`src/rtl/mc_ctrl_pkg.sv`:
```
`default_nettype none
// ============================================================================
// Module      : mc_ctrl_pkg
// Description : Shared encodings for the wait-state multicycle MIPS control unit.
// Revision    : 1.0 - initial release
// ============================================================================
package mc_ctrl_pkg;

    typedef enum logic [2:0] {
        S_IF  = 3'd0,
        S_ID  = 3'd1,
        S_EXE = 3'd2,
        S_MEM = 3'd3,
        S_WB  = 3'd4,
        S_EXC = 3'd5
    } state_t;

    localparam logic [3:0] c_alu_nop  = 4'd0;
    localparam logic [3:0] c_alu_add  = 4'd1;
    localparam logic [3:0] c_alu_sub  = 4'd2;
    localparam logic [3:0] c_alu_and  = 4'd3;
    localparam logic [3:0] c_alu_or   = 4'd4;
    localparam logic [3:0] c_alu_slt  = 4'd5;
    localparam logic [3:0] c_alu_sltu = 4'd6;
    localparam logic [3:0] c_alu_nor  = 4'd7;
    localparam logic [3:0] c_alu_lui  = 4'd8;
    localparam logic [3:0] c_alu_sll  = 4'd9;
    localparam logic [3:0] c_alu_srl  = 4'd10;
    localparam logic [3:0] c_alu_sllv = 4'd11;
    localparam logic [3:0] c_alu_srlv = 4'd12;

    localparam logic [2:0] c_pcs_alu    = 3'd0;
    localparam logic [2:0] c_pcs_aluout = 3'd1;
    localparam logic [2:0] c_pcs_jump   = 3'd2;
    localparam logic [2:0] c_pcs_rs     = 3'd3;
    localparam logic [2:0] c_pcs_exc    = 3'd4;

    localparam logic [1:0] c_gpr_rd = 2'd0;
    localparam logic [1:0] c_gpr_rt = 2'd1;
    localparam logic [1:0] c_gpr_ra = 2'd2;

    localparam logic [1:0] c_wd_alu = 2'd0;
    localparam logic [1:0] c_wd_mem = 2'd1;
    localparam logic [1:0] c_wd_pc  = 2'd2;

    localparam logic [1:0] c_srca_pc    = 2'd0;
    localparam logic [1:0] c_srca_rs    = 2'd1;
    localparam logic [1:0] c_srca_shamt = 2'd2;
    localparam logic [1:0] c_srca_rsv   = 2'd3;

    localparam logic [1:0] c_srcb_rt    = 2'd0;
    localparam logic [1:0] c_srcb_four  = 2'd1;
    localparam logic [1:0] c_srcb_imm   = 2'd2;
    localparam logic [1:0] c_srcb_brofs = 2'd3;

    localparam logic [1:0] c_exc_none    = 2'd0;
    localparam logic [1:0] c_exc_illegal = 2'd1;
    localparam logic [1:0] c_exc_bus     = 2'd2;

    localparam logic [5:0] c_op_rtype = 6'h00;
    localparam logic [5:0] c_op_j     = 6'h02;
    localparam logic [5:0] c_op_jal   = 6'h03;
    localparam logic [5:0] c_op_beq   = 6'h04;
    localparam logic [5:0] c_op_bne   = 6'h05;
    localparam logic [5:0] c_op_addi  = 6'h08;
    localparam logic [5:0] c_op_slti  = 6'h0A;
    localparam logic [5:0] c_op_andi  = 6'h0C;
    localparam logic [5:0] c_op_ori   = 6'h0D;
    localparam logic [5:0] c_op_lui   = 6'h0F;
    localparam logic [5:0] c_op_lw    = 6'h23;
    localparam logic [5:0] c_op_sw    = 6'h2B;

    localparam logic [5:0] c_fn_sll  = 6'h00;
    localparam logic [5:0] c_fn_srl  = 6'h02;
    localparam logic [5:0] c_fn_sllv = 6'h04;
    localparam logic [5:0] c_fn_srlv = 6'h06;
    localparam logic [5:0] c_fn_jr   = 6'h08;
    localparam logic [5:0] c_fn_jalr = 6'h09;
    localparam logic [5:0] c_fn_add  = 6'h20;
    localparam logic [5:0] c_fn_addu = 6'h21;
    localparam logic [5:0] c_fn_sub  = 6'h22;
    localparam logic [5:0] c_fn_subu = 6'h23;
    localparam logic [5:0] c_fn_and  = 6'h24;
    localparam logic [5:0] c_fn_or   = 6'h25;
    localparam logic [5:0] c_fn_nor  = 6'h27;
    localparam logic [5:0] c_fn_slt  = 6'h2A;
    localparam logic [5:0] c_fn_sltu = 6'h2B;

    typedef struct packed {
        logic is_add, is_addu, is_sub, is_subu, is_and, is_or, is_nor;
        logic is_slt, is_sltu, is_sll, is_srl, is_sllv, is_srlv;
        logic is_jr, is_jalr;
        logic is_addi, is_slti, is_andi, is_ori, is_lui;
        logic is_lw, is_sw, is_beq, is_bne, is_j, is_jal;
        logic i_valid;
    } dec_t;

    function automatic logic [3:0] alu_op_of(input dec_t d);
        logic [3:0] op;
        op = c_alu_nop;
        if (d.is_add | d.is_addu | d.is_addi | d.is_lw | d.is_sw) op = c_alu_add;
        else if (d.is_sub | d.is_subu | d.is_beq | d.is_bne)     op = c_alu_sub;
        else if (d.is_and | d.is_andi)                            op = c_alu_and;
        else if (d.is_or | d.is_ori)                              op = c_alu_or;
        else if (d.is_slt | d.is_slti)                            op = c_alu_slt;
        else if (d.is_sltu)                                       op = c_alu_sltu;
        else if (d.is_nor)                                        op = c_alu_nor;
        else if (d.is_lui)                                        op = c_alu_lui;
        else if (d.is_sll)                                        op = c_alu_sll;
        else if (d.is_srl)                                        op = c_alu_srl;
        else if (d.is_sllv)                                       op = c_alu_sllv;
        else if (d.is_srlv)                                       op = c_alu_srlv;
        return op;
    endfunction

endpackage
`default_nettype wire

```
`src/rtl/mc_decode.sv`:
```
`default_nettype none
// ============================================================================
// Module      : mc_decode
// Description : Op/Funct to one-hot instruction flags; unknown encodings clear i_valid.
// Revision    : 1.0 - initial release
// ============================================================================
module mc_decode
    import mc_ctrl_pkg::*;
(
    input  logic [5:0] i_op,
    input  logic [5:0] i_funct,
    output dec_t       o_dec
);

    always_comb begin
        o_dec         = '0;
        o_dec.i_valid = 1'b1;
        case (i_op)
            c_op_rtype: begin
                case (i_funct)
                    c_fn_add:  o_dec.is_add  = 1'b1;
                    c_fn_addu: o_dec.is_addu = 1'b1;
                    c_fn_sub:  o_dec.is_sub  = 1'b1;
                    c_fn_subu: o_dec.is_subu = 1'b1;
                    c_fn_and:  o_dec.is_and  = 1'b1;
                    c_fn_or:   o_dec.is_or   = 1'b1;
                    c_fn_nor:  o_dec.is_nor  = 1'b1;
                    c_fn_slt:  o_dec.is_slt  = 1'b1;
                    c_fn_sltu: o_dec.is_sltu = 1'b1;
                    c_fn_sll:  o_dec.is_sll  = 1'b1;
                    c_fn_srl:  o_dec.is_srl  = 1'b1;
                    c_fn_sllv: o_dec.is_sllv = 1'b1;
                    c_fn_srlv: o_dec.is_srlv = 1'b1;
                    c_fn_jr:   o_dec.is_jr   = 1'b1;
                    c_fn_jalr: o_dec.is_jalr = 1'b1;
                    default:   o_dec.i_valid = 1'b0;
                endcase
            end
            c_op_addi: o_dec.is_addi = 1'b1;
            c_op_slti: o_dec.is_slti = 1'b1;
            c_op_andi: o_dec.is_andi = 1'b1;
            c_op_ori:  o_dec.is_ori  = 1'b1;
            c_op_lui:  o_dec.is_lui  = 1'b1;
            c_op_lw:   o_dec.is_lw   = 1'b1;
            c_op_sw:   o_dec.is_sw   = 1'b1;
            c_op_beq:  o_dec.is_beq  = 1'b1;
            c_op_bne:  o_dec.is_bne  = 1'b1;
            c_op_j:    o_dec.is_j    = 1'b1;
            c_op_jal:  o_dec.is_jal  = 1'b1;
            default:   o_dec.i_valid = 1'b0;
        endcase
    end

endmodule
`default_nettype wire

```
`src/rtl/mc_ctrl_ws.sv`:
```
`default_nettype none
// ============================================================================
// Module      : mc_ctrl_ws
// Description : Multicycle MIPS control FSM with memory wait states, bus timeout,
//               illegal-instruction trap and retired-instruction counter.
// Revision    : 1.0 - initial release
// ============================================================================
module mc_ctrl_ws
    import mc_ctrl_pkg::*;
#(
    parameter int ALUOP_W     = 4,
    parameter int MEM_TIMEOUT = 15,
    parameter int TO_W        = 4,
    parameter int EXC_EN      = 1,
    parameter int CNT_W       = 32
) (
    input  logic               clk,
    input  logic               rst,
    input  logic               Zero,
    input  logic [5:0]         Op,
    input  logic [5:0]         Funct,
    input  logic               mem_ready,
    output logic               mem_req,
    output logic               RegWrite,
    output logic               MemWrite,
    output logic               IRWrite,
    output logic               PCWrite,
    output logic               EPCWrite,
    output logic               EXTOp,
    output logic               IorD,
    output logic [1:0]         ALUSrcA,
    output logic [1:0]         ALUSrcB,
    output logic [1:0]         GPRSel,
    output logic [1:0]         WDSel,
    output logic [2:0]         PCSource,
    output logic [ALUOP_W-1:0] ALUOp,
    output logic [1:0]         exc_cause,
    output logic [2:0]         state_o,
    output logic [CNT_W-1:0]   instret
);

    localparam logic [TO_W-1:0] c_wait_lim = TO_W'(MEM_TIMEOUT);

    dec_t             w_dec;
    state_t           r_state, w_state_nx;
    logic [TO_W-1:0]  r_wcnt;
    logic [1:0]       r_exc_cause, w_cause_nx;
    logic [CNT_W-1:0] r_instret;
    logic             w_retire, w_timeout, w_itype;
    logic             w_mem_req, w_reg_write, w_mem_write, w_ir_write, w_pc_write, w_epc_write;

    mc_decode u_decode (
        .i_op    (Op),
        .i_funct (Funct),
        .o_dec   (w_dec)
    );

    assign w_itype   = w_dec.is_addi | w_dec.is_ori | w_dec.is_andi | w_dec.is_slti | w_dec.is_lui;
    assign w_timeout = (MEM_TIMEOUT != 0) && (r_wcnt == c_wait_lim) && !mem_ready;

    always_comb begin
        w_state_nx  = r_state;
        w_cause_nx  = r_exc_cause;
        w_retire    = 1'b0;
        w_mem_req   = 1'b0;
        w_reg_write = 1'b0;
        w_mem_write = 1'b0;
        w_ir_write  = 1'b0;
        w_pc_write  = 1'b0;
        w_epc_write = 1'b0;
        EXTOp       = 1'b1;
        IorD        = 1'b0;
        ALUSrcA     = c_srca_rs;
        ALUSrcB     = c_srcb_rt;
        GPRSel      = c_gpr_rd;
        WDSel       = c_wd_alu;
        PCSource    = c_pcs_alu;
        ALUOp       = ALUOP_W'(c_alu_add);
        case (r_state)
            S_IF: begin
                w_mem_req = 1'b1;
                ALUSrcA   = c_srca_pc;
                ALUSrcB   = c_srcb_four;
                if (mem_ready) begin
                    w_ir_write = 1'b1;
                    w_pc_write = 1'b1;
                    w_state_nx = S_ID;
                end else if (w_timeout) begin
                    w_state_nx = S_EXC;
                    w_cause_nx = c_exc_bus;
                end
            end
            S_ID: begin
                if (!w_dec.i_valid) begin
                    if (EXC_EN != 0) begin
                        w_state_nx = S_EXC;
                        w_cause_nx = c_exc_illegal;
                    end else begin
                        w_state_nx = S_IF;
                    end
                end else if (w_dec.is_j | w_dec.is_jal | w_dec.is_jr | w_dec.is_jalr) begin
                    PCSource   = (w_dec.is_j | w_dec.is_jal) ? c_pcs_jump : c_pcs_rs;
                    w_pc_write = 1'b1;
                    w_retire   = 1'b1;
                    w_state_nx = S_IF;
                    if (w_dec.is_jal | w_dec.is_jalr) begin
                        w_reg_write = 1'b1;
                        WDSel       = c_wd_pc;
                        GPRSel      = w_dec.is_jal ? c_gpr_ra : c_gpr_rd;
                    end
                end else begin
                    // Precompute the branch target while the register file is read.
                    ALUSrcA    = c_srca_pc;
                    ALUSrcB    = c_srcb_brofs;
                    w_state_nx = S_EXE;
                end
            end
            S_EXE: begin
                ALUOp = ALUOP_W'(alu_op_of(w_dec));
                if (w_dec.is_beq | w_dec.is_bne) begin
                    PCSource   = c_pcs_aluout;
                    w_pc_write = w_dec.is_beq ? Zero : !Zero;
                    w_retire   = 1'b1;
                    w_state_nx = S_IF;
                end else if (w_dec.is_lw | w_dec.is_sw) begin
                    ALUSrcB    = c_srcb_imm;
                    w_state_nx = S_MEM;
                end else begin
                    if (w_itype)                       ALUSrcB = c_srcb_imm;
                    if (w_dec.is_ori | w_dec.is_andi)  EXTOp   = 1'b0;
                    if (w_dec.is_sll | w_dec.is_srl)   ALUSrcA = c_srca_shamt;
                    if (w_dec.is_sllv | w_dec.is_srlv) ALUSrcA = c_srca_rsv;
                    w_state_nx = S_WB;
                end
            end
            S_MEM: begin
                w_mem_req   = 1'b1;
                IorD        = 1'b1;
                w_mem_write = w_dec.is_sw;
                if (mem_ready) begin
                    w_state_nx = w_dec.is_lw ? S_WB : S_IF;
                    w_retire   = w_dec.is_sw;
                end else if (w_timeout) begin
                    w_state_nx = S_EXC;
                    w_cause_nx = c_exc_bus;
                end
            end
            S_WB: begin
                w_reg_write = 1'b1;
                w_retire    = 1'b1;
                w_state_nx  = S_IF;
                if (w_dec.is_lw)           WDSel  = c_wd_mem;
                if (w_dec.is_lw | w_itype) GPRSel = c_gpr_rt;
            end
            S_EXC: begin
                w_epc_write = 1'b1;
                w_pc_write  = 1'b1;
                PCSource    = c_pcs_exc;
                w_state_nx  = S_IF;
            end
            default: w_state_nx = S_IF;
        endcase
    end

    always_ff @(posedge clk or negedge rst) begin
        if (!rst) begin
            r_state     <= S_IF;
            r_wcnt      <= '0;
            r_exc_cause <= c_exc_none;
            r_instret   <= '0;
        end else begin
            r_state     <= w_state_nx;
            // Any state change restarts the wait count for the next access.
            r_wcnt      <= (w_state_nx != r_state) ? '0 : r_wcnt + TO_W'(1);
            r_exc_cause <= w_cause_nx;
            if (w_retire) r_instret <= r_instret + CNT_W'(1);
        end
    end

    // Strobes are gated by reset so an access in flight is dropped immediately.
    assign mem_req   = rst & w_mem_req;
    assign RegWrite  = rst & w_reg_write;
    assign MemWrite  = rst & w_mem_write;
    assign IRWrite   = rst & w_ir_write;
    assign PCWrite   = rst & w_pc_write;
    assign EPCWrite  = rst & w_epc_write;
    assign exc_cause = r_exc_cause;
    assign state_o   = r_state;
    assign instret   = r_instret;

endmodule
`default_nettype wire

```
`config.mk`:
```
export PLATFORM = asap7
export DESIGN_NAME = mc_ctrl_ws
export DESIGN_NICKNAME = d
export VERILOG_FILES = /design/src/rtl/mc_ctrl_pkg.sv /design/src/rtl/mc_decode.sv /design/src/rtl/mc_ctrl_ws.sv
export SDC_FILE = /design/constraint.sdc
export NUM_CORES = 1
export LEC_CHECK = 0
export ABC_AREA = 1
export BUFFER_PORTS_ARGS = -buffer_cell BUFx2_ASAP7_75t_R
export CAP_MARGIN = 20
export CELL_PAD_IN_SITES_DETAIL_PLACEMENT = 1
export CELL_PAD_IN_SITES_GLOBAL_PLACEMENT = 2
export CORE_ASPECT_RATIO = 0.75
export CORE_MARGIN = 1.2
export CORE_UTILIZATION = 36
export CORNER = TC
export CTS_CLUSTER_DIAMETER = 40
export DETAILED_ROUTE_END_ITERATION = 10
export GPL_TIMING_DRIVEN = 1
export PLACE_DENSITY_LB_ADDON = 0.1
export SKIP_CTS_REPAIR_TIMING = 1
export SLEW_MARGIN = 5
export SYNTH_ARGS = -nofsm -noshare
export SYNTH_HDL_FRONTEND = slang
export SYNTH_HIERARCHICAL = 1
export SYNTH_MINIMUM_KEEP_SIZE = 0
export SYNTH_SLANG_ARGS = --single-unit
```
`constraint.sdc`:
```
# times in ps, capacitances in fF
create_clock -name clk -period 380 [get_ports clk]
set_clock_uncertainty 10 [all_clocks]
set_input_delay 19 -clock clk [delete_from_list [all_inputs] [get_ports clk]]
set_output_delay 19 -clock clk [all_outputs]
set_load 1 [all_outputs]
```
`asap7_excerpts/config.mk`:
```
# From asap7/config.mk (excerpt)
# A value set with ?= is a default, which the design's own settings replace.
export DONT_USE_CELLS          = *x1p*_ASAP7* *xp*_ASAP7*
export DONT_USE_CELLS          += SDF* ICG*
export MIN_ROUTING_LAYER       ?= M2
export MIN_CLK_ROUTING_LAYER   ?= M4
export MAX_ROUTING_LAYER       ?= M7
```
`asap7_excerpts/tech.lef`:
```
# From asap7/lef/asap7_tech_1x_201209.lef (excerpt)
LAYER M2
  TYPE ROUTING ;
  DIRECTION HORIZONTAL ;
  WIDTH 0.018 ;
  PITCH 0.045 0.036 ;
END M2
LAYER M3
  TYPE ROUTING ;
  DIRECTION VERTICAL ;
  PITCH 0.036 ;
  WIDTH 0.018 ;
END M3
LAYER M4
  TYPE ROUTING ;
  DIRECTION HORIZONTAL ;
  PITCH 0.048 ;
  WIDTH 0.024 ;
END M4
LAYER M5
  TYPE ROUTING ;
  DIRECTION VERTICAL ;
  PITCH 0.048 ;
  WIDTH 0.024 ;
END M5
LAYER M6
  TYPE ROUTING ;
  DIRECTION HORIZONTAL ;
  PITCH 0.064 ;
  WIDTH 0.032 ;
END M6
LAYER M7
  TYPE ROUTING ;
  DIRECTION VERTICAL ;
  PITCH 0.064 ;
  WIDTH 0.032 ;
  TYPE ROUTING ;
  DIRECTION VERTICAL ;
END M7
# From asap7/lef/asap7sc7p5t_28_R_1x_220121a.lef (excerpt)
SITE asap7sc7p5t
  CLASS CORE ;
  SIZE 0.054 BY 0.270 ;
END asap7sc7p5t
```
`asap7_excerpts/setRC.tcl`:
```
# From asap7/setRC.tcl (excerpt)
# Resistance in kohm and capacitance in fF, per um of wire. Final timing uses extracted values instead.
set_layer_rc -layer M2 -resistance 4.62311E-02 -capacitance 1.84542E-01
set_layer_rc -layer M3 -resistance 3.63251E-02 -capacitance 1.53955E-01
set_layer_rc -layer M4 -resistance 2.03083E-02 -capacitance 1.89434E-01
set_layer_rc -layer M5 -resistance 1.93005E-02 -capacitance 1.71593E-01
set_layer_rc -layer M6 -resistance 1.18619E-02 -capacitance 1.76146E-01
set_layer_rc -layer M7 -resistance 1.25311E-02 -capacitance 1.47030E-01
set_wire_rc -signal -resistance 3.23151E-02 -capacitance 1.73323E-01
set_wire_rc -clock -resistance 5.13971E-02 -capacitance 1.44549E-01
```
`asap7_excerpts/cells.lib`:
```
/* An excerpt, not the whole library; the values are those that the flow read. It holds, for a
   selection of cell families, the type with the most instances after synthesis of the first run.
   Some cells of the worst setup path after synthesis of the first run are included. Some of that
   path's arcs have their delay table, with only the index points near the path's slews and loads.
   Units and nominal conditions, the same in each file, are given once. Other cells, attributes and
   tables are omitted. */
/* asap7/lib/NLDM/asap7sc7p5t_INVBUF_RVT_TT_nldm_220122.lib.gz */
library (asap7sc7p5t_INVBUF_RVT_TT_nldm_211120) {
  delay_model : table_lookup;
  capacitive_load_unit (1,ff);
  leakage_power_unit : "1pW";
  time_unit : "1ps";
  voltage_unit : "1V";
  input_threshold_pct_fall : 50;
  input_threshold_pct_rise : 50;
  nom_temperature : 25;
  nom_voltage : 0.7;
  output_threshold_pct_fall : 50;
  output_threshold_pct_rise : 50;
  slew_lower_threshold_pct_fall : 10;
  slew_lower_threshold_pct_rise : 10;
  slew_upper_threshold_pct_fall : 90;
  slew_upper_threshold_pct_rise : 90;
  operating_conditions (PVT_0P7V_25C) {
    process : 1;
    temperature : 25;
    voltage : 0.7;
  }
  lu_table_template (delay_template_7x7_x1) {
    variable_1 : input_net_transition;
    variable_2 : total_output_net_capacitance;
  }
  cell (BUFx6f_ASAP7_75t_R) {
    area : 0.1458;
    pin (Y) {
      direction : output;
      function : "A";
      timing () {
        related_pin : "A";
        timing_sense : positive_unate;
        timing_type : combinational;
        cell_rise (delay_template_7x7_x1) {
          index_1 ("20, 40");
          index_2 ("2.88, 5.76, 11.52");
          values ( \
            "19.7255, 22.1322, 26.3731", \
            "24.7103, 27.1907, 31.4782" \
          );
        }
      }
    }
    pin (A) {
      direction : input;
      capacitance : 1.20287;
    }
  }
  cell (INVx1_ASAP7_75t_R) {
    area : 0.04374;
    leakage_power () {
      value : 51.1588;
    }
    pin (Y) {
      direction : output;
      function : "!A";
      timing () {
        related_pin : "A";
        timing_sense : negative_unate;
        timing_type : combinational;
        cell_rise (delay_template_7x7_x1) {
          index_1 ("10, 20");
          index_2 ("1.44, 2.88");
          values ( \
            "11.6159, 17.3129", \
            "15.2686, 21.1646" \
          );
        }
      }
    }
    pin (A) {
      direction : input;
      capacitance : 0.619928;
    }
  }
}
/* asap7/lib/NLDM/asap7sc7p5t_SEQ_RVT_TT_nldm_220123.lib */
library (asap7sc7p5t_SEQ_RVT_TT_nldm_220123) {
  cell (DFFASRHQNx1_ASAP7_75t_R) {
    area : 0.37908;
    leakage_power () {
      value : 288.555;
    }
    pin (QN) {
      direction : output;
      function : "IQN";
    }
    pin (CLK) {
      direction : input;
      capacitance : 0.462899;
    }
    pin (D) {
      direction : input;
      capacitance : 0.561679;
    }
    pin (RESETN) {
      direction : input;
      capacitance : 0.73979;
    }
    pin (SETN) {
      direction : input;
      capacitance : 1.07945;
    }
    ff (IQN,IQNN) {
      clear : "!SETN";
      clocked_on : "CLK";
      next_state : "!D";
      preset : "!RESETN";
    }
  }
}
/* asap7/lib/NLDM/asap7sc7p5t_SIMPLE_RVT_TT_nldm_211120.lib.gz */
library (asap7sc7p5t_SIMPLE_RVT_TT_nldm_211120) {
  lu_table_template (delay_template_7x7_x1) {
    variable_1 : input_net_transition;
    variable_2 : total_output_net_capacitance;
  }
  cell (AND2x2_ASAP7_75t_R) {
    area : 0.08748;
    leakage_power () {
      value : 149.786;
    }
    pin (Y) {
      direction : output;
      function : "(A * B)";
    }
    pin (A) {
      direction : input;
      capacitance : 0.483326;
    }
    pin (B) {
      direction : input;
      capacitance : 0.526322;
    }
  }
  cell (AND3x1_ASAP7_75t_R) {
    area : 0.08748;
    pin (Y) {
      direction : output;
      function : "(A * B * C)";
      timing () {
        related_pin : "A";
        timing_sense : positive_unate;
        timing_type : combinational;
        cell_rise (delay_template_7x7_x1) {
          index_1 ("10, 20, 40");
          index_2 ("1.44, 2.88");
          values ( \
            "27.0287, 33.423", \
            "29.7847, 36.242", \
            "34.7693, 41.3084" \
          );
        }
      }
    }
    pin (A) {
      direction : input;
      capacitance : 0.589755;
    }
    pin (B) {
      direction : input;
      capacitance : 0.553015;
    }
    pin (C) {
      direction : input;
      capacitance : 0.55229;
    }
  }
  cell (NAND2x1_ASAP7_75t_R) {
    area : 0.08748;
    leakage_power () {
      value : 91.2355;
    }
    pin (Y) {
      direction : output;
      function : "(!A) + (!B)";
    }
    pin (A) {
      direction : input;
      capacitance : 0.990183;
    }
    pin (B) {
      direction : input;
      capacitance : 0.990331;
    }
  }
  cell (NOR2x1_ASAP7_75t_R) {
    area : 0.08748;
    leakage_power () {
      value : 82.0628;
    }
    pin (Y) {
      direction : output;
      function : "(!A * !B)";
    }
    pin (A) {
      direction : input;
      capacitance : 1.00136;
    }
    pin (B) {
      direction : input;
      capacitance : 1.01718;
    }
  }
  cell (NOR2x2_ASAP7_75t_R) {
    area : 0.1458;
    pin (Y) {
      direction : output;
      function : "(!A * !B)";
      timing () {
        related_pin : "A";
        timing_sense : negative_unate;
        timing_type : combinational;
        cell_rise (delay_template_7x7_x1) {
          index_1 ("5, 10");
          index_2 ("2.88, 5.76, 11.52, 23.04");
          values ( \
            "12.3153, 18.0024, 29.2776, 51.7681", \
            "13.8412, 19.5567, 30.8409, 53.3391" \
          );
        }
      }
    }
    pin (A) {
      direction : input;
      capacitance : 1.93079;
    }
    pin (B) {
      direction : input;
      capacitance : 2.05083;
    }
  }
}
```
; ---- Word level (Yosys, flattened, before mapping)
; Index checks and enable logic that the tools add are counted.
[totals]
regBits = 41
latch_bits = 0
ramBits = 0
rom_bits = 0
inputBits = 16
word_cells = 189
n_memories = 0
[classes]
n_addsub = 2
mul = 0
div = 0
magnitude_cmp = 0
eq_ne = 35
shift = 0
n_mux = 107
bitwise = 30
reduce_logical = 11
[ops]
columns = operator, n
row1 = equality test 6 bit (second input constant), 11
row2 = 2-to-1 mux 4 bit, 14
row3 = 2-to-1 mux 1 bit, 52
row4 = 2-to-1 mux 2 bit, 22
row5 = equality test 6 x 4 -> 1 bit (second input constant), 7
row6 = adder 32 x 1 -> 32 bit (second input constant), 1
row7 = equality test 6 x 3 -> 1 bit (second input constant), 4
row8 = bitwise OR 1 bit, 24
row9 = 2-to-1 mux 3 bit, 7
row10 = equality test 6 x 2 -> 1 bit (second input constant), 3
row11 = 2-to-1 mux 15 bit, 1
row12 = OR reduction 15 bit, 1
row13 = zero test 6 bit, 2
row14 = one-hot mux 2 bit (2 select lines), 3
row15 = one-hot mux 2 bit (3 select lines), 2
row16 = one-hot mux 3 bit (4 select lines), 1
row17 = OR reduction 11 bit, 1
row18 = one-hot mux 3 bit (3 select lines), 1
row19 = one-hot mux 1 bit (4 select lines), 2
row20 = AND 1 bit, 6
row21 = equality test 3 x 2 -> 1 bit (second input constant), 2
row22 = equality test 3 bit (second input constant), 2
row23 = adder 4 x 1 -> 4 bit (second input constant), 1
row24 = equality test 4 bit (second input constant), 1
row25 = 11 further kinds, 14

; ---- Logic depth before layout (Yosys ltp)
; Gate-level depths: netlist of the first run.
[logic_depth]
word_depth = 16
ltp_mapped = 14
ltp_nobuf = 14

; ---- Cells and area by module
; Netlist of the first run, hierarchy kept.
[modules_own_cells]
columns = module, instances, cells_each, area_per_inst_um2, seq_area_each_um2
row1 = mc_ctrl_ws, 1, 372, 47.443, 15.542
row2 = mc_decode, 1, 83, 8.077, 0.000

; ---- Least setup slack after synthesis of the first run
; OpenSTA, ideal clock, no wires.
[synth_timing]
kind = input-to-reg
start = in Op[4]
end = reg r_instret[14] (netlist: instret[14])
setup_time_ps = 23.7
arrival_ps = 300.5
slack_ps = 45.8
cell_stages = 12
cell_sequence = NOR2x2 NAND3x2 NOR2x2 AND4x2 NOR2x1 AND2x2 INVx1 AOI21x1 NAND2x2 BUFx6f AND3x1 XOR2x1
[synth_rtl]
columns = item, line_no
row1 = start: declaration, mc_ctrl_ws.sv:20  ; input logic [5:0] Op,
row2 = end signal: assignment, mc_ctrl_ws.sv:176  ; if (w_retire) r_instret <= r_instret + CNT_W'(1);
row3 = end: declaration, mc_ctrl_ws.sv:48  ; logic [CNT_W-1:0] r_instret;

; ---- Final worst setup path of the first run
[layout_timing]
start = reg r_state[1] (netlist: state_o[1])
end = out PCWrite
[layout_between]
elab_chain_len = 3
elab_cells_between_ends = 6
[layout_lines]
columns = item, line_no
row1 = start: declaration, mc_ctrl_ws.sv:45  ; state_t r_state, w_state_nx;
row2 = start signal: assignment, mc_ctrl_ws.sv:172  ; r_state <= w_state_nx;
row3 = equality test 3 bit (tied with other cells), mc_ctrl_ws.sv:79  ; case (r_state)
row4 = one-hot mux 1 bit (4 select lines) (*), mc_ctrl_ws.sv:79
row5 = AND 1 bit (*), mc_ctrl_ws.sv:185  ; assign PCWrite = rst & w_pc_write;
row6 = end: declaration, mc_ctrl_ws.sv:27  ; output logic PCWrite,
; Mark *: on every way between the ends. The rest lies on a longest branch, timed or not.

; ---- The excerpt's cells in the synthesized netlist of the first run
[synth_cell_usage]
columns = cell, n, total_area_um2
row1 = INVx1, 78, 3.412
row2 = NOR2x1, 70, 6.124
row3 = DFFASRHQNx1, 41, 15.542
row4 = NAND2x1, 40, 3.499
row5 = AND2x2, 31, 2.712
row6 = AND3x1, 25, 2.187
row7 = NOR2x2, 4, 0.583
row8 = BUFx6f, 2, 0.292
row9 = types not in the excerpt (27), 164, 21.170
row10 = all cells, 455, 55.521

; ---- Cell delays on the worst setup path before layout of the first run
; OpenSTA, ideal clock, no wires.
[synth_launch]
kind = input-to-reg
port_arrival_ps = 19.0
[synth_path_arcs]
columns = cell, arc, edge_in_out, input_slew_ps, output_load_fF, cell_delay_ps, t_out_ps
row1 = NOR2x2, A -> Y, fall -> rise, 0.0, 6.63, 18.1, 37.1
row2 = NAND3x2, A -> Y, rise -> fall, 33.0, 4.37, 18.8, 55.9
row3 = NOR2x2, B -> Y, fall -> rise, 24.4, 4.16, 19.7, 75.6
row4 = AND4x2, A -> Y, rise -> rise, 25.8, 1.55, 38.4, 114.0
row5 = NOR2x1, A -> Y, rise -> fall, 17.4, 0.53, 12.1, 126.1
row6 = AND2x2, B -> Y, fall -> fall, 11.3, 3.86, 26.1, 152.2
row7 = INVx1, A -> Y, fall -> rise, 17.8, 2.06, 17.0, 169.2
row8 = AOI21x1, A1 -> Y, rise -> fall, 22.2, 2.96, 20.1, 189.3
row9 = NAND2x2, A -> Y, fall -> rise, 26.6, 5.75, 27.0, 216.3
row10 = BUFx6f, A -> Y, rise -> rise, 34.6, 7.77, 27.3, 243.6
row11 = AND3x1, A -> Y, rise -> rise, 16.3, 2.48, 33.4, 277.1
row12 = XOR2x1, A -> Y, rise -> rise, 28.4, 0.56, 23.4, 300.5
[synth_path_end]
arrival_ps = 300.5
required_time_ps = 346.3
slack_ps = 45.8

==> flow_summary_export.csv, run 1 <==
group,metric,value,unit
placed_design,gp_congestion,0.568,
timing,rsz0062_at_grt,"false",
clocking,clk_pin_slew_worst_paths,28,ps
worst_setup_path,crit_family,"simple AND/OR/NAND/NOR gates",
cells_and_area,layout.nets,604,
clocking,cts_tree,"built",
placed_design,place_inst,654,
cells_and_area,num-fill-cells,1065,
timing,period_needed,364,ps
worst_setup_path,critical_path.max_fanout,6,
logic_synthesis,synth-async-reset-ratio,1.00,
logic_synthesis,ys.flop_type,"DFFASRHQNx1",
logic_synthesis,syn_area,55.5,um2
logic_synthesis,yosys.area.top_type_share,0.280,
worst_setup_path,crit_buf_inv,3,
outcome,status,"complete, no violations",
logic_synthesis,synthTopCellsByCount,"78 x INVx1, 70 x NOR2x1, 41 x DFFASRHQNx1",
worst_setup_path,crit_slowest_cell,"DFFASRHQNx1",
detailed_routing,drtIter0Drc,74,
logic_synthesis,synth.most_common_cell,"INVx1",
worst_setup_path,crit_path_start_kind,"flip-flop",
timing,drv_slew,0,
logic_synthesis,syn_inst,455,
global_routing,grt_overflow_total,0,
cells_and_area,seqCellArea,15.5,um2
floorplan,die_w,16.7,um
min_path,hp-class,"in -> async",
clocking,cts_made_buffers,5,
logic_synthesis,yosysWarningCount,33,
logic_synthesis,synthTopCellsByArea,"DFFASRHQNx1 28%, NOR2x1 11%, XOR2x2 6.9%",
clocking,h-tree-depth,2,
cells_and_area,synthToLayoutAreaGrowth,19.4,%
floorplan,row_count,39,
clocking,clock_latency,59,ps
worst_setup_path,cpMostUsedCell,"NOR2x1",
clocking,root_buffer,"BUFx4",
logic_synthesis,syn_avg_cell_area,0.122,um2
detailed_routing,drt_pass1_iterations,3,
worst_setup_path,path_class,"reg -> out",
floorplan,ios,76,
worst_setup_path,worstSetupEndpointType,"output pin",
timing,max_clock_freq,2750,MHz
pwr,finalPower,562,uW
global_routing,grt_pass1_vias,3937,
cells_and_area,drive_gt1_frac,0.341,
floorplan,dieArea,220,um2
detailed_routing,vias,4136,
placed_design,post_dp_cell_area,65.0,um2
cells_and_area,multi_input_area,34.7,um2
logic_synthesis,yosysSeqAreaShare,0.280,
detailed_routing,vias_per_cell,6.20,
worst_setup_path,cp.arrival,335,ps
placed_design,numPortBuffers,75,
global_routing,grt_pass1_wl,2040,um
clocking,cts_sinks,41,
pwr,power_density,8480,mW/mm2
global_routing,grt_max_degree,26,
cells_and_area,final_cell_count_no_fill,667,
detailed_routing,drc,0,
pwr,power.leakage,55.4,nW
detailed_routing,routed_wl,1300,um
global_routing,track_usage,0.0714,
cells_and_area,antenna_cells,0,
worst_setup_path,crit_path_max_incr_delay,64,ps
timing,tightest_slew,101,ps
logic_synthesis,yosys.area.top_type,"DFFASRHQNx1",
clocking,max-clock-path-buffers,2,
worst_setup_path,cp.required,351,ps
timing,period_share,0.957,
cells_and_area,fin_area,66.3,um2
detailed_routing,ant_nets,0,
floorplan,start_util,0.370,
timing,slew_headroom,0.684,
timing,hold_violations,0,
pwr,ir_drop,2.11,mV
floorplan,die_h,13.2,um
worst_setup_path,worstPathCellList,"BUFx6f > INVx8 > NOR2x1 > NAND3x1 > NOR2x1 > OR3x1 > AO21x1 > AND2x2 > BUFx2",
flow_run,maxCapViolCount,0,
floorplan,core-area,150,um2
detailed_routing,wl_per_cell,1.95,um
placed_design,dp_hpwl,1110,um
logic_synthesis,yosys_register_bits,41,
timing,setup-violations-final,0,
logic_synthesis,synth_cell_type_count,35,
==> worst min-delay path, stage by stage <==
cell and delay [ps]:
BUFx2 13, BUFx2 26, BUFx2 48
==> per-layer routing <==
| metal | vias up | routed length (um) | global-route usage |
|---|---|---|---|
| M3 | 165 | 505 | 0.113 |
| M7 | - | 0 | 0 |
| M4 | 45 | 87 | 0.0230 |
| M5 | 0 | 34 | 0.0144 |
| M6 | 0 | 0 | 0 |
| M1 | 1649 | - | - |
| M2 | 2277 | 675 | 0.202 |
==> layout by cell type (no fill, tap or decap), drive strengths merged <==
master / instances
OR4: 2
INV: 88
OAI21: 15
DFFASRHQN: 41
AND2: 31
BUF: 98
OAI22: 1
OR3: 4
AND4: 7
OR2: 5
TIEHI: 41
NAND3: 18
AO21: 19
NOR3: 16
AOI21: 12
NAND2: 43
NOR2: 74
XNOR2: 2
OR5: 2
AOI22: 1
OA21: 7
XOR2: 25
AND3: 37
==> registers in the layout (all words and copies together) (netlist names) <==
signal	count
r_wcnt	4
instret	32
exc_cause	2
state_o	3
==> where the power goes <==
group          internal, mW  switching, mW  total, mW
registers             0.136         0.0254      0.161
clock network        0.0350         0.0465     0.0815
logic                 0.136          0.183      0.319
total                 0.307          0.255      0.562
==> cells by family (layout without fill, tap and decap cells) <==
family,count (synthesis),after routing,share of synthesized area
AOI/OAI and AO/OA,55,55,0.105
buffers and inverters,92,186,0.0935
xor gates and xnor gates,27,27,0.0783
other,1,41,0.000788
and+or+nand+nor,239,239,0.443
DFF,41,41,0.280
==> final cells by class <==
cell class	count	area share
Clock buffer	6	0.0103
Clock inverter	2	0.00242
Inverter	86	0.0607
Multi-Input combinational cell	321	0.524
Sequential cell	41	0.235
Tap cell	78	0.0343
Tie cell	41	0.0271
Timing Repair Buffer	92	0.106
==> path summary, 6_finish.rpt <==
path,from,end,slack [ps],cells after the start
worst max-delay path,state_o[1],PCWrite,16,9
worst min-delay path,rst,instret[2],1,3
worst max register to register,state_o[0],instret[24],42,8
worst min register to register,exc_cause[0],exc_cause[0],47,1
max in group asynchronous,rst,state_o[2],324,3
min in group clk,mem_ready,state_o[0],18,5
==> stage by stage <==
stage          worst slack (ps)  utilization  hold WS [ps]  TNS [ps]
2_1_floorplan              45.8            -         -12.2         0
3_3_place_gp               17.9        0.433          27.1         0
3_5_place_dp               7.05        0.433          27.2         0
4_1_cts                   -22.2        0.438         -40.9     -22.2
5_1_grt                    4.76        0.441          5.16         0
6_report                   16.5        0.441          1.46         0
No activity file was read; power rests on OpenSTA's default activity.
==> run 2, diff against run 1 <==
--- a/config.mk
+++ b/config.mk
@@ -18,6 +18,7 @@
 export DETAILED_ROUTE_END_ITERATION = 10
 export GPL_TIMING_DRIVEN = 1
 export PLACE_DENSITY_LB_ADDON = 0.1
+export REMOVE_ABC_BUFFERS = 1
 export SKIP_CTS_REPAIR_TIMING = 1
 export SLEW_MARGIN = 5
 export SYNTH_ARGS = -nofsm -noshare
==> flow_summary_export.csv, run 2 (synthesis results as in run 1) <==
group,metric,value,unit
detailed_routing,vias_per_cell,6.27,
timing,rsz0062_at_grt,"false",
detailed_routing,drtIter0Drc,83,
placed_design,numPortBuffers,75,
cells_and_area,synthToLayoutAreaGrowth,19.0,%
worst_setup_path,r2r_start,"state_o[0]",
cells_and_area,multi_input_area,34.7,um2
timing,period_share,0.952,
floorplan,core-area,150,um2
timing,setup-violations-final,0,
worst_setup_path,worstSetupEndpointType,"output pin",
placed_design,dp_worst_setup_slack,15.4,ps
worst_setup_path,crit_path_start_kind,"flip-flop",
global_routing,grt_overflow_total,0,
global_routing,grt_pass1_vias,3945,
clocking,root_buffer,"BUFx4",
pwr,power.leakage,55.2,nW
clocking,clk_pin_slew_worst_paths,26,ps
clocking,cts_made_buffers,5,
cells_and_area,num-fill-cells,1061,
worst_setup_path,path_class,"reg -> out",
timing,tightest_slew,111,ps
placed_design,gp_congestion,0.558,
placed_design,dp_hpwl,1110,um
cells_and_area,antenna_cells,0,
timing,hold_violations,0,
clocking,clock_latency,58,ps
cells_and_area,layout.nets,603,
clocking,cts_tree,"built",
timing,slew_headroom,0.653,
pwr,finalPower,556,uW
timing,period_needed,362,ps
pwr,ir_drop,1.75,mV
detailed_routing,wl_per_cell,2.00,um
floorplan,ios,76,
pwr,power_density,8420,mW/mm2
cells_and_area,largest_register_ffs,32,
clocking,max-clock-path-buffers,2,
floorplan,start_util,0.370,
floorplan,die_h,13.2,um
clocking,cts_sinks,41,
worst_setup_path,cp.required,351,ps
detailed_routing,ant_nets,0,
floorplan,row_count,39,
worst_setup_path,critical_path.max_fanout,10,
clocking,h-tree-depth,2,
timing,setup_ws,18.4,ps
detailed_routing,routed_wl,1330,um
global_routing,grt_pass1_wl,2100,um
worst_setup_path,r2r_slack,46,ps
outcome,status,"complete, no violations",
detailed_routing,vias,4170,
cells_and_area,final_cell_mix,"78 x INVx1, 78 x BUFx2, 70 x NOR2x1",
worst_setup_path,cp.arrival,333,ps
timing,max_clock_freq,2770,MHz
flow_run,maxCapViolCount,0,
detailed_routing,drt_pass1_iterations,3,
cells_and_area,seqCellArea,15.5,um2
global_routing,track_usage,0.0733,
floorplan,dieArea,220,um2
worst_setup_path,startpoint,"state_o[0]",
global_routing,grt_max_degree,29,
min_path,hp-class,"in -> async",
cells_and_area,drive_gt1_frac,0.339,
timing,drv_slew,0,
floorplan,die_w,16.7,um
detailed_routing,drc,0,
## run 2: cell count changes in the layout (fill, tap and decap cells not counted), sizes merged
cell and change:
INV -2
## run 2: per-layer routing
| layer | wire, um | vias up | track usage |
|---|---|---|---|
| M6 | 0 | 0 | 0 |
| M7 | 0 | - | 0 |
| M5 | 43 | 0 | 0.0184 |
| M3 | 539 | 164 | 0.119 |
| M4 | 82 | 51 | 0.0214 |
| M2 | 665 | 2311 | 0.202 |
| M1 | - | 1644 | - |
## run 2: metrics by stage
step                      setup TNS (ps)  hold slack [ps]   util  instances  cell area (um2)
after CTS                          -1.33            -33.2  0.437        660             65.6
after detailed placement               0             33.0  0.432        653             64.8
final                                  0             3.19  0.440        665             66.1
after global routing                   0             4.55  0.440        665             66.1
after floorplan                    -27.4            -12.2      -        489             56.1
after global placement                 0             33.3  0.432        653             64.8
## run 2: final timing paths
kind                            cells after the start           end
max in group asynchronous                           3  exc_cause[1]
worst min register to register                      1  exc_cause[0]
worst max-delay path                                8       PCWrite
worst max register to register                      9   instret[25]
worst min-delay path                                3   instret[12]
min in group clk                                    5    state_o[0]
## run 2: area by class of cell
| class | instances | share of cell area |
|---|---|---|
| Timing Repair Buffer | 91 | 0.105 |
| Inverter | 86 | 0.0609 |
| Clock buffer | 7 | 0.0115 |
| Sequential cell | 41 | 0.235 |
| Tap cell | 78 | 0.0344 |
| Tie cell | 41 | 0.0271 |
| Multi-Input combinational cell | 321 | 0.526 |
## run 2: critical path, stage by stage, from the launching register on
cell and delay, ps:
DFFASRHQNx1 58, BUFx3 38, AND3x1 42, NAND2x1 31, INVx1 13, OR3x1 31, AO21x1 23, AND2x2 19
BUFx2 19
## run 2: where the power goes
| group | internal [mW] | switching, mW |
|---|---|---|
| combinational | 0.135 | 0.183 |
| clock | 0.0353 | 0.0425 |
| sequential | 0.136 | 0.0252 |
| total | 0.306 | 0.251 |
==> run 3, diff against run 2 <==
--- a/config.mk
+++ b/config.mk
@@ -12,7 +12,7 @@
 export CELL_PAD_IN_SITES_GLOBAL_PLACEMENT = 2
 export CORE_ASPECT_RATIO = 0.75
 export CORE_MARGIN = 1.2
-export CORE_UTILIZATION = 36
+export CORE_UTILIZATION = 33
 export CORNER = TC
 export CTS_CLUSTER_DIAMETER = 40
 export DETAILED_ROUTE_END_ITERATION = 10
@@ -20,7 +20,7 @@
 export PLACE_DENSITY_LB_ADDON = 0.1
 export REMOVE_ABC_BUFFERS = 1
 export SKIP_CTS_REPAIR_TIMING = 1
-export SLEW_MARGIN = 5
+export SLEW_MARGIN = 10
 export SYNTH_ARGS = -nofsm -noshare
 export SYNTH_HDL_FRONTEND = slang
 export SYNTH_HIERARCHICAL = 1
==> constraint.sdc (replaced) <==
# times in ps, capacitances in fF
create_clock -name clk -period 290 [get_ports clk]
set_clock_uncertainty 10 [all_clocks]
set_input_delay 14.5 -clock clk [delete_from_list [all_inputs] [get_ports clk]]
set_output_delay 14.5 -clock clk [all_outputs]
set_load 1 [all_outputs]
==> flow_summary_export.csv, run 3 (synthesis results as in run 1) <==
group,metric,value,unit
global_routing,grt_pass1_vias,4310,
floorplan,row_count,41,
timing,period_share,1.18,
timing,setup_ws,-52.7,ps
detailed_routing,drt_pass1_iterations,2,
detailed_routing,vias,4680,
detailed_routing,vias_per_cell,6.00,
timing,setup-violations-final,54,
pwr,seqPwrFrac,0.219,
outcome,violations,"negative hold slack, negative setup slack",
clocking,cts_sinks,41,
outcome,status,"finished, violations left",
clocking,max-clock-path-buffers,2,
min_path,hp-class,"in -> async",
pwr,intPower,552,uW
pwr,power.leakage,82.7,nW
timing,period_needed,343,ps
worst_setup_path,crit_family,"simple AND/OR/NAND/NOR gates",
cells_and_area,antenna_cells,0,
timing,tightest_slew,71.3,ps
worst_setup_path,crit_slowest_cell,"DFFASRHQNx1",
worst_setup_path,path_class,"reg -> out",
cells_and_area,largest_register_ffs,32,
floorplan,core-area,165,um2
clocking,cts_tree,"built",
worst_setup_path,worstPathCellList,"BUFx6f > INVx8 > NOR2x2 > NAND3x2 > NOR2x1 > OR3x1 > AO21x1 > AND2x2 > BUFx3",
timing,rsz0062_at_grt,"true",
detailed_routing,drtIter0Drc,74,
worst_setup_path,crit_path_start_kind,"flip-flop",
global_routing,grt_max_degree,21,
cells_and_area,layout.nets,713,
floorplan,start_util,0.337,
timing,max_clock_freq,2920,MHz
worst_setup_path,r2r_slack,-42,ps
cells_and_area,drive_gt1_frac,0.499,
cells_and_area,final_cell_mix,"113 x BUFx3, 72 x INVx1, 58 x NOR2x1, 58 x BUFx2",
floorplan,die_h,13.6,um
timing,hold_violations,5,
floorplan,dieArea,237,um2
worst_setup_path,crit_buf_inv,3,
detailed_routing,ant_nets,0,
pwr,ir_drop,4.02,mV
pwr,clkPwrFrac,0.127,
global_routing,grt_pass1_wl,2210,um
flow_run,maxCapViolCount,0,
worst_setup_path,reg2regPathDepth,13,
floorplan,die_w,17.4,um
detailed_routing,routed_wl,1500,um
pwr,net-switching-power,396,uW
global_routing,grt_overflow_total,0,
clocking,cts_made_buffers,5,
placed_design,dp_worst_setup_slack,-55.2,ps
placed_design,gp_congestion,0.555,
pwr,finalPower,948,uW
worst_setup_path,worstSetupEndpointType,"output pin",
clocking,h-tree-depth,2,
floorplan,ios,76,
clocking,clock_latency,58,ps
worst_setup_path,cp.required,266,ps
detailed_routing,wl_per_cell,1.92,um
cells_and_area,final_util,0.492,
global_routing,track_usage,0.0728,
timing,slew_headroom,0.777,
pwr,power_density,11700,mW/mm2
cells_and_area,synthToLayoutAreaGrowth,46.2,%
worst_setup_path,r2r_start,"state_o[1]",
worst_setup_path,critical_path.max_fanout,6,
worst_setup_path,crit_path_max_incr_delay,63,ps
timing,drv_slew,0,
worst_setup_path,r2r-end,"instret[8]",
pwr,switching_share,0.418,
timing,whs,-1.05,ps
clocking,root_buffer,"BUFx4",
placed_design,dp_hpwl,1210,um
placed_design,numPortBuffers,75,
pwr,p_comb_frac,0.655,
cells_and_area,final_common_cell,"BUFx3",
detailed_routing,drc,0,
clocking,clk_pin_slew_worst_paths,25,ps
worst_setup_path,cp.arrival,318,ps
==> run 3: cell type report <==
class / instances / area (um2)
Clock buffer: 8 / 0.991
Fill cell: 1205 / 83.8
Tie cell: 41 / 1.79
Tap cell: 82 / 2.39
Sequential cell: 41 / 15.5
Multi-Input combinational cell: 322 / 37.6
Timing Repair Buffer: 200 / 18.7
Inverter: 86 / 4.14
==> run 3: stage by stage <==
step,TNS [ps],std cells,instance area [um2]
final,-1587,780,81.2
after global routing,-2048,780,81.2
after CTS,-506,742,73.0
after detailed placement,-1923,734,72.0
after global placement,-1722,734,72.0
after floorplan,-1791,489,56.1
==> run 3: power groups by stage <==
stage / registers, mW / clock network (mW) / logic (mW)
5_1_grt: 0.210 / 0.128 / 0.650
4_1_cts: 0.206 / 0.122 / 0.504
3_3_place_gp: 0.210 / 0 / 0.497
6_report: 0.207 / 0.120 / 0.621
3_5_place_dp: 0.210 / 0 / 0.502
2_1_floorplan: 0.229 / 0 / 0.284
==> run 3: worst max-delay path by stage <==
stage,from,to,slack (ps),cells after the start
after global routing,state_o[0],PCWrite,-59,9
after global placement,Op[4],instret[20],-51,13
after floorplan,state_o[0],instret[24],-117,7
final,state_o[1],PCWrite,-53,9
after detailed placement,Op[4],instret[20],-55,13
after CTS,state_o[2],PCWrite,-65,9
==> run 3: routing by layer <==
| layer | up-vias | track usage | wire (um) |
|---|---|---|---|
| M7 | - | 0 | 0 |
| M6 | 0 | 0 | 0 |
| M5 | 0 | 0.0133 | 35 |
| M4 | 47 | 0.0197 | 88 |
| M3 | 181 | 0.122 | 634 |
| M2 | 2591 | 0.201 | 738 |
| M1 | 1861 | - | - |
==> run 3: worst reg2reg max path: cells and delay by family (launching register included) <==
family	cells	stage delay, ps
buf+inv	6	132
simple gates	5	64
flops	1	63
compound gates	2	48
